==> src/rtl/seg7_pkg.sv <==
// Shared segment definitions for the seven-segment scan driver:
// segment ordering, hex glyph table and a pure decode function.
package seg7_pkg;

  localparam int unsigned SEG_W = 7;

  // Segment order on the bus, MSB first: {g,f,e,d,c,b,a}.
  typedef struct packed {
    logic g;
    logic f;
    logic e;
    logic d;
    logic c;
    logic b;
    logic a;
  } seg_t;

  localparam seg_t HEX_LUT [16] = '{
    7'b0111111, 7'b0000110, 7'b1011011, 7'b1001111,
    7'b1100110, 7'b1101101, 7'b1111101, 7'b0000111,
    7'b1111111, 7'b1101111, 7'b1110111, 7'b1111100,
    7'b0111001, 7'b1011110, 7'b1111001, 7'b1110001
  };

  function automatic seg_t hex_decode(input logic [3:0] code);
    return HEX_LUT[code];
  endfunction

endpackage

==> src/rtl/seg7_hex_decode.sv <==
// Combinational 4-bit hex to seven-segment decoder, internal polarity (1 = lit).
module seg7_hex_decode
  import seg7_pkg::*;
(
  input  logic [3:0] code,
  output seg_t       seg_c
);

  assign seg_c = hex_decode(code);

endmodule

==> src/rtl/seg7_scan_driver.sv <==
// Time-multiplexed seven-segment driver: slot/digit/blink counters,
// double-buffered digit data and registered pin outputs with dead time.
module seg7_scan_driver
  import seg7_pkg::*;
#(
  parameter int unsigned NUM_DIGITS     = 4,
  parameter int unsigned SCAN_DIV       = 50000,
  parameter int unsigned DEAD_CYCLES    = 500,
  parameter int unsigned BLINK_FRAMES   = 100,
  parameter bit          SEG_ACTIVE_LOW = 1'b0,
  parameter bit          AN_ACTIVE_LOW  = 1'b0
) (
  input  logic                    clk,
  input  logic                    rst,
  input  logic                    en,
  input  logic                    load,
  input  logic [4*NUM_DIGITS-1:0] codes,
  input  logic [NUM_DIGITS-1:0]   blank,
  input  logic [NUM_DIGITS-1:0]   blink,
  input  logic [NUM_DIGITS-1:0]   dp,
  output logic [SEG_W-1:0]        seg,
  output logic                    dp_out,
  output logic [NUM_DIGITS-1:0]   an,
  output logic                    frame
);

  localparam int unsigned CNT_W = (SCAN_DIV > 1) ? $clog2(SCAN_DIV) : 1;
  localparam int unsigned IDX_W = (NUM_DIGITS > 1) ? $clog2(NUM_DIGITS) : 1;
  localparam int unsigned BLK_W = (BLINK_FRAMES > 1) ? $clog2(BLINK_FRAMES) : 1;

  localparam logic [CNT_W-1:0] SCAN_LAST = CNT_W'(SCAN_DIV - 1);
  localparam logic [CNT_W-1:0] DEAD_END  = CNT_W'(DEAD_CYCLES);
  localparam logic [IDX_W-1:0] IDX_LAST  = IDX_W'(NUM_DIGITS - 1);
  localparam logic [BLK_W-1:0] BLK_LAST  = BLK_W'(BLINK_FRAMES - 1);

  localparam logic [SEG_W-1:0]      SEG_POL = {SEG_W{SEG_ACTIVE_LOW}};
  localparam logic [NUM_DIGITS-1:0] AN_POL  = {NUM_DIGITS{AN_ACTIVE_LOW}};

  logic [CNT_W-1:0]        scan_cnt_q, scan_cnt_d;
  logic [IDX_W-1:0]        idx_q, idx_d;
  logic [BLK_W-1:0]        blink_cnt_q, blink_cnt_d;
  logic                    blink_ph_q, blink_ph_d;
  logic [4*NUM_DIGITS-1:0] codes_sh_q, codes_sh_d;
  logic [NUM_DIGITS-1:0]   blank_sh_q, blank_sh_d;
  logic [NUM_DIGITS-1:0]   blink_sh_q, blink_sh_d;
  logic [NUM_DIGITS-1:0]   dp_sh_q, dp_sh_d;
  logic [SEG_W-1:0]        seg_q, seg_d;
  logic                    dp_out_q, dp_out_d;
  logic [NUM_DIGITS-1:0]   an_q, an_d;
  logic                    frame_q, frame_d;

  logic       tick;
  logic       frame_evt;
  logic       dark;
  logic [3:0] cur_code;
  seg_t       dec_seg;

  assign cur_code = codes_sh_q[{idx_q, 2'b00} +: 4];

  seg7_hex_decode u_dec (
    .code  (cur_code),
    .seg_c (dec_seg)
  );

  always_comb begin
    scan_cnt_d  = scan_cnt_q;
    idx_d       = idx_q;
    blink_cnt_d = blink_cnt_q;
    blink_ph_d  = blink_ph_q;
    codes_sh_d  = codes_sh_q;
    blank_sh_d  = blank_sh_q;
    blink_sh_d  = blink_sh_q;
    dp_sh_d     = dp_sh_q;
    an_d        = '0;

    tick      = (scan_cnt_q == SCAN_LAST);
    frame_evt = tick && (idx_q == IDX_LAST);

    scan_cnt_d = tick ? '0 : scan_cnt_q + CNT_W'(1);
    if (tick) begin
      idx_d = (idx_q == IDX_LAST) ? '0 : idx_q + IDX_W'(1);
    end
    if (frame_evt) begin
      if (blink_cnt_q == BLK_LAST) begin
        blink_cnt_d = '0;
        blink_ph_d  = ~blink_ph_q;
      end else begin
        blink_cnt_d = blink_cnt_q + BLK_W'(1);
      end
    end

    if (load) begin
      codes_sh_d = codes;
      blank_sh_d = blank;
      blink_sh_d = blink;
      dp_sh_d    = dp;
    end

    // Outputs are built from the pre-edge shadow so a load shows one edge later.
    dark     = !en || blank_sh_q[idx_q] || (blink_sh_q[idx_q] && blink_ph_q);
    seg_d    = (dark ? '0 : SEG_W'(dec_seg)) ^ SEG_POL;
    dp_out_d = (!dark && dp_sh_q[idx_q]) ^ SEG_ACTIVE_LOW;
    if (en && (scan_cnt_q >= DEAD_END)) begin
      an_d[idx_q] = 1'b1;
    end
    an_d    = an_d ^ AN_POL;
    frame_d = frame_evt;
  end

  always_ff @(posedge clk or posedge rst) begin
    if (rst) begin
      scan_cnt_q  <= '0;
      idx_q       <= '0;
      blink_cnt_q <= '0;
      blink_ph_q  <= 1'b0;
      codes_sh_q  <= '0;
      blank_sh_q  <= '1;
      blink_sh_q  <= '0;
      dp_sh_q     <= '0;
      seg_q       <= SEG_POL;
      dp_out_q    <= SEG_ACTIVE_LOW;
      an_q        <= AN_POL;
      frame_q     <= 1'b0;
    end else begin
      scan_cnt_q  <= scan_cnt_d;
      idx_q       <= idx_d;
      blink_cnt_q <= blink_cnt_d;
      blink_ph_q  <= blink_ph_d;
      codes_sh_q  <= codes_sh_d;
      blank_sh_q  <= blank_sh_d;
      blink_sh_q  <= blink_sh_d;
      dp_sh_q     <= dp_sh_d;
      seg_q       <= seg_d;
      dp_out_q    <= dp_out_d;
      an_q        <= an_d;
      frame_q     <= frame_d;
    end
  end

  assign seg    = seg_q;
  assign dp_out = dp_out_q;
  assign an     = an_q;
  assign frame  = frame_q;

endmodule
==> config.mk <==
export PLATFORM = ihp-sg13g2
export DESIGN_NAME = seg7_scan_driver
export DESIGN_NICKNAME = d
export VERILOG_FILES = /design/src/rtl/seg7_pkg.sv /design/src/rtl/seg7_hex_decode.sv /design/src/rtl/seg7_scan_driver.sv
export SDC_FILE = /design/constraint.sdc
export NUM_CORES = 1
export LEC_CHECK = 0
export BUFFER_PORTS_ARGS = -buffer_cell sg13g2_buf_2
export CAP_MARGIN = 20
export CORE_MARGIN = 18
export CORE_UTILIZATION = 51
export DETAILED_ROUTE_END_ITERATION = 8
export PLACE_DENSITY = 0.79
export SYNTH_ARGS = -nofsm -noshare
export SYNTH_HDL_FRONTEND = slang
export SYNTH_SLANG_ARGS = --single-unit
==> constraint.sdc <==
create_clock -name clk -period 1.7 [get_ports clk]
set_input_delay 0.34 -clock clk [delete_from_list [all_inputs] [get_ports clk]]
set_output_delay 0.34 -clock clk [all_outputs]
set_load 0.03 [all_outputs]
==> results of run 1 <==
## placed cells by master (no fill, tap or decap), types with 2 or more instances in the layout
cell type / count
nand2_1: 15
buf_1: 25
and2_1: 3
xor2_1: 8
a221oi_1: 6
or4_2: 2
buf_2: 44
nor2_1: 19
nand2b_1: 2
nor2b_1: 3
nand4_1: 11
nand3_1: 8
inv_1: 24
a21oi_1: 7
o21ai_1: 9
xnor2_1: 14
mux4_1: 6
dfrbpq_1: 67
buf_8: 16
nor3_1: 12
nor4_2: 2
mux2_1: 26
## cells by family (layout without fill, tap and decap cells)
kind of cell	after synthesis	count (layout)	share of synthesized area, %
AND/OR/NAND/NOR	83	83	14.0
flip-flops	67	67	59.2
multiplexers	32	32	12.6
buffers and inverters	26	111	3.83
AO/OA/AOI/OAI	24	24	4.61
XOR/XNOR	22	22	5.76
## critical path, delay by kind of cell, from the launching register on
family	cells	cell delay, ns
simple gates	2	0.18
flops	1	0.35
buf+inv	2	0.34
compound gates	2	0.40
## metal layers
layer,wire length (µm),global-route usage (%),vias to the layer above,share of wire (%)
Metal2,4860,17.4,945,54
Metal1,-,-,1127,-
Metal5,0,0,-,0
Metal4,263,0,0,2.9
Metal3,3850,9.87,37,43
## cell type report
| type | instances | area (µm²) |
|---|---|---|
| Clock inverter | 13 | 70.8 |
| Inverter | 12 | 67.1 |
| Timing Repair Buffer | 69 | 581 |
| Sequential cell | 67 | 3280 |
| Multi-Input combinational cell | 161 | 2050 |
| Fill cell | 522 | 4140 |
| Clock buffer | 17 | 392 |
## flip-flops by register name (all words and copies together) (netlist names)
register     count
codes_sh_q      16
scan_cnt_q      16
blink_cnt_q      7
seg              7
an               4
blank_sh_q       4
blink_sh_q       4
dp_sh_q          4
idx_q            2
blink_ph_q       1
dp_out           1
frame            1
## through the flow
| step | util [%] | hold slack [ns] | setup WS (ns) |
|---|---|---|---|
| after floorplan | - | 0.266 | 0.572 |
| after global routing | 60.9 | 0.139 | 0.111 |
| after global placement | 56.6 | 0.277 | 0.358 |
| after CTS | 60.9 | 0.144 | 0.273 |
| final | 60.9 | 0.156 | 0.280 |
| after detailed placement | 56.6 | 0.289 | 0.288 |
## worst paths after layout
| path | from | endpoint | depth (start not counted) |
|---|---|---|---|
| hold reg to reg | blink_cnt_q[1]$_DFFE_PP0P_ | blink_cnt_q[1]$_DFFE_PP0P_ | 1 |
| min in group asynchronous | rst | dp_sh_q[3]$_DFFE_PP0P_ | 2 |
| hold / removal | blank[0] | blank_sh_q[0]$_DFFE_PP1P_ | 2 |
| setup / recovery | idx_q[1]$_DFFE_PP0P_ | seg[0]$_DFF_PP0_ | 6 |
| max in group asynchronous | rst | seg[0]$_DFF_PP0_ | 4 |
| setup reg to reg | idx_q[1]$_DFFE_PP0P_ | seg[0]$_DFF_PP0_ | 6 |
## power by group through the flow
stage	logic [mW]	clock network, mW	registers [mW]
2_1_floorplan	0.124	0	2.25
3_3_place_gp	0.199	0	2.24
3_5_place_dp	0.206	0	2.25
4_1_cts	0.208	1.19	2.23
5_1_grt	0.226	1.25	2.23
6_report	0.206	1.17	2.23
==> metrics, run 1 <==
first-pass GRT wire length 14.2 mm; post-DP HPWL 6.69 mm; DRT iter0 DRCs 172; detailed-route via count 2,109; Seq/Total Area, Yosys 59.2%; Fin. Hold Viols 0; Placed Cells 309; Data required, critical path 1.90 ns; Critical Path End Type flop; clock slew at reported path FFs 0.03 ns; Critical Path Slowest Stage Cell dfrbpq_1; post-layout net count 360; CTS tree done; Initial Util 52.4%; final instance area 6450 µm²; CTS buffer count 17; # resized after CTS 0; Int Pwr 3.03 mW; syn nets 286; reg2reg setup slack 0.28 ns; CP peak stage delay 0.35 ns; RSZ-0062 raised after global routing false; Reg power frac 61.7%; Max rail drop VDD 0.00733 V; Die H 140 µm; fin. max-slew vios 0; period utilization 83.5%; max-cap violations 0; Clk pwr share 32.6%; antenna violation net count after detailed routing 0; DIE AREA 19,700 µm²; Netlist cell types 31; vias in the first global route 2,250; pin count of the biggest net entering global routing 17; Setup Fix Bufs, Post-CTS 0; Lkg Pwr 301 nW; crit path cell chain buf_1, inv_1, nand2_1, a221oi_1, o21ai_1, nor4_1; DR DRC count 0; worst min path class input pin to flop; max-fanout violation count 1; Sw Share 15.9%; top post-synthesis cells by count dfrbpq_1, mux2_1, nor2_1; largest cells by area after synthesis dfrbpq_1, mux2_1, mux4_1; Clock Path Buffers 2; Synth area leader dfrbpq_1; Port Buf Inserts 44; cts hold-fix bufs 0; synthesized cell area 5550 µm²; Final Non-Filler Cells 339; fraction of power consumed by combinational cells 5.7%; FP Rows 27; H-tree Lvls 4; GR Overflow Total 0; Max transition margin 85.5%; worst-margin pin slew 0.363 ns; Yosys Warn Count 1; Via density 6.22; area grow syn2layout 16.2%; Top FF cell, synth dfrbpq_1; status complete, but fails checks; Die Wd 140 µm; Antenna Cells 0; total power 3.61 mW; Achievable Freq 704 MHz; clock skew 0.00380 ns; critical path type flop to flop; total core area 10,600 µm²; Synth Instances 254; worst path arrival time 1.62 ns; share of layout cells above drive strength 1 19.8%; crit start category flop; GP Congestion 0.503; CTS root buffer buf_4; Syn Area/Cell 21.8 µm²; worst skew pair latency 0.33 ns; DRT Wirelength 8.98 mm; Sum Neg Setup Slack 0 ns; min cycle time layout 1.42 ns; top cell type's share of synthesized area 59.2%; tap cells 0; PwrDens 560 nW/µm²; failing checks fanout limit; Top Ports 45; most frequent cell after synthesis dfrbpq_1; final setup vio count 0; CP Max Fanout 8; DP Area 5980 µm²; drt first pass iters 4; clock sink total 67; total track usage 6.59%; Avg WL per Cell 26.5 µm; initial antenna violation count 0; flops & latches, synth 67; switching power of the nets 0.575 mW
Note: power is estimated with default switching activity, not from simulation.
==> run 2: changes to the inputs <==
CORE_UTILIZATION = 57   (was 51)
PLACE_DENSITY = 0.84   (was 0.79)
clock period = 1.39 ns   (was 1.7 ns; I/O delays follow)
==> metrics, run 2 (same netlist as run 1, synthesis figures left out) <==
status complete, but fails checks; failing checks fanout limit; worst-margin pin slew 0.377 ns (+0.0139 ns); Fin. Hold Viols 0 (unchanged); worst min path class input pin to flop; hold path endpoint blank_sh_q[2]$_DFFE_PP1P_; first-pass GRT wire length 13.9 mm (-2.0%); RSZ-0062 raised after global routing false; vias in the first global route 2,230 (-0.89%); CTS tree done; clock sink total 67 (unchanged); DR DRC count 0 (unchanged); Lkg Pwr 219 nW (-27%); Achievable Freq 779 MHz (+11%); pin count of the biggest net entering global routing 17 (unchanged); Top Ports 45 (unchanged); Max rail drop VDD 0.00455 V (-38%); clock skew 0.00353 ns (-0.000263 ns); Hold Crit Depth 2 (unchanged); total core area 9300 µm² (-12%); Die H 135 µm (-4.0%); # resized after CTS 0 (unchanged); min cycle time layout 1.28 ns (-0.136 ns); biggest registers after layout codes_sh_q x16, scan_cnt_q x16; Clk pwr share 32.6% (about the same); commonest non-fill, non-tap cell in the layout dfrbpq_1; cts hold-fix bufs 0 (unchanged); Critical Path End Type flop; Data required, critical path 1.59 ns (-0.31 ns); wl on Metal2 4.62 mm (-5.0%); DIE AREA 18,100 µm² (-7.9%); fill count 406 (-22%); worst path arrival time 1.49 ns (-0.13 ns); GP Congestion 0.494 (-1.8%); Die Wd 135 µm (-4.0%); CP Max Fanout 8 (unchanged); Port Buf Inserts 44 (unchanged); tap cells 0 (unchanged); fin. max-slew vios 0 (unchanged); DRT iter0 DRCs 95 (-45%); most frequent cells in the layout dfrbpq_1, buf_2, mux2_1; clock slew at reported path FFs 0.03 ns (about the same); Sum Neg Setup Slack 0 ns (unchanged); worst skew pair latency 0.33 ns (about the same); Setup Fix Bufs, Post-CTS 0 (unchanged); Initial Util 59.7% (+7.2 points); Antenna Cells 0 (unchanged); drt first pass iters 4 (unchanged); CTS root buffer buf_4; beginning of the worst hold path blank[2]; DRT Wirelength 8.74 mm (-2.7%); antenna violation net count after detailed routing 0 (unchanged); WL Metal4 207 µm (-21%); Critical Path Slowest Stage Cell mux4_1; worst r2r path cells 6 (unchanged); R2R Path End seg[3]$_DFF_PP0_; multi-input gate area in the final layout 2050 µm² (unchanged); PwrDens 677 nW/µm² (+21%); max-fanout violation count 1 (unchanged); Sw Share 16.0% (+0.034 points); FP Rows 25 (-7.4%); CTS buffer count 17 (unchanged); Reg power frac 61.5% (-0.2 points); switching power of the nets 0.706 mW (+23%); initial antenna violation count 0 (unchanged); period utilization 92.3% (+8.8 points); Max transition margin 85.0% (-0.55 points); GR Overflow Total 0 (unchanged); Storage cell area 3280 µm² (about the same); Int Pwr 3.71 mW (+23%); reg2reg setup slack 0.11 ns (-0.17 ns); Avg WL per Cell 25.5 µm (-3.5%); total track usage 7.11% (+0.52 points); crit path cell chain buf_8, mux4_1, buf_1, nor2_1, mux4_1, nor2_1; critical path type flop to flop; DR WL Metal3 3.91 mm (+1.5%); detailed-route via count 2,065 (-2.1%); worst path bufs/invs 2 (unchanged); max-cap violations 0 (unchanged); post-layout net count 363 (+0.83%); Via density 6.04 (-2.9%); share of layout cells above drive strength 1 22.5% (+2.8 points); Clock Path Buffers 2 (unchanged); Reg2Reg Launch Point idx_q[1]$_DFFE_PP0P_; H-tree Lvls 4 (unchanged); final setup vio count 0 (unchanged); area grow syn2layout 17.7%; CP peak stage delay 0.29 ns (-0.06 ns); fraction of power consumed by combinational cells 5.9% (+0.2 points); total power 4.42 mW (+23%); post-DP HPWL 6.54 mm (-2.2%); cell family with most CP delay multiplexers; crit start category flop
## run 2: changes by cell type in the layout (fill, tap and decap cells not counted), sizes merged
cell,delta
buf,+3
## run 2: worst reg2reg max path: stages, from the launching register on
cell and delay (ns):
dfrbpq_1 0.24, buf_8 0.12, mux4_1 0.29, buf_1 0.16, nor2_1 0.12, mux4_1 0.19, nor2_1 0.03
## run 2: routing by layer
| metal | vias to the layer above | GRT usage (%) | share of wire, % |
|---|---|---|---|
| Metal5 | - | 0 | 0 |
| Metal4 | 0 | 0.156 | 2.4 |
| Metal3 | 45 | 10.9 | 45 |
| Metal2 | 898 | 18.3 | 53 |
| Metal1 | 1122 | - | - |
## run 2: cell type report
| type | count | area share [%] |
|---|---|---|
| clock inverters | 13 | 1.08 |
| inverters | 12 | 1.03 |
| multi-input cells | 161 | 31.5 |
| flip-flops and latches | 67 | 50.3 |
| clock buffers | 17 | 6.00 |
| repair buffers | 72 | 10.1 |
## run 2: worst max path at each step
stage	start	endpoint	slack, ns	cells after the start
floorplan	scan_cnt_q[13]$_DFF_PP0_	blink_ph_q$_DFFE_PP0P_	0.28	5
global placement	idx_q[0]$_DFFE_PP0P_	blink_cnt_q[6]$_DFFE_PP0P_	0.15	5
detailed placement	idx_q[0]$_DFFE_PP0P_	blink_cnt_q[6]$_DFFE_PP0P_	0.12	5
CTS	idx_q[0]$_DFFE_PP0P_	blink_cnt_q[6]$_DFFE_PP0P_	0.1	5
global route	idx_q[1]$_DFFE_PP0P_	seg[0]$_DFF_PP0_	0.01	6
finish	idx_q[1]$_DFFE_PP0P_	seg[3]$_DFF_PP0_	0.11	6
## run 2: power groups by stage
stage | logic, mW | clock network, mW | registers [mW]
6_report | 0.259 | 1.44 | 2.72
5_1_grt | 0.281 | 1.54 | 2.73
4_1_cts | 0.261 | 1.46 | 2.72
3_5_place_dp | 0.259 | 0 | 2.74
3_3_place_gp | 0.250 | 0 | 2.74
2_1_floorplan | 0.151 | 0 | 2.75
## run 2: through the flow
| step | util (%) | hold WS [ns] | instance area, µm² | cells | setup slack, ns |
|---|---|---|---|---|---|
| floorplan | - | 0.266 | 5550 | 254 | 0.276 |
| global placement | 65.2 | 0.278 | 6070 | 312 | 0.147 |
| detailed placement | 65.2 | 0.280 | 6070 | 312 | 0.124 |
| CTS | 70.2 | 0.0713 | 6530 | 342 | 0.0962 |
| global route | 70.2 | 0.0503 | 6530 | 342 | 0.0121 |
| finish | 70.2 | 0.0791 | 6530 | 342 | 0.106 |
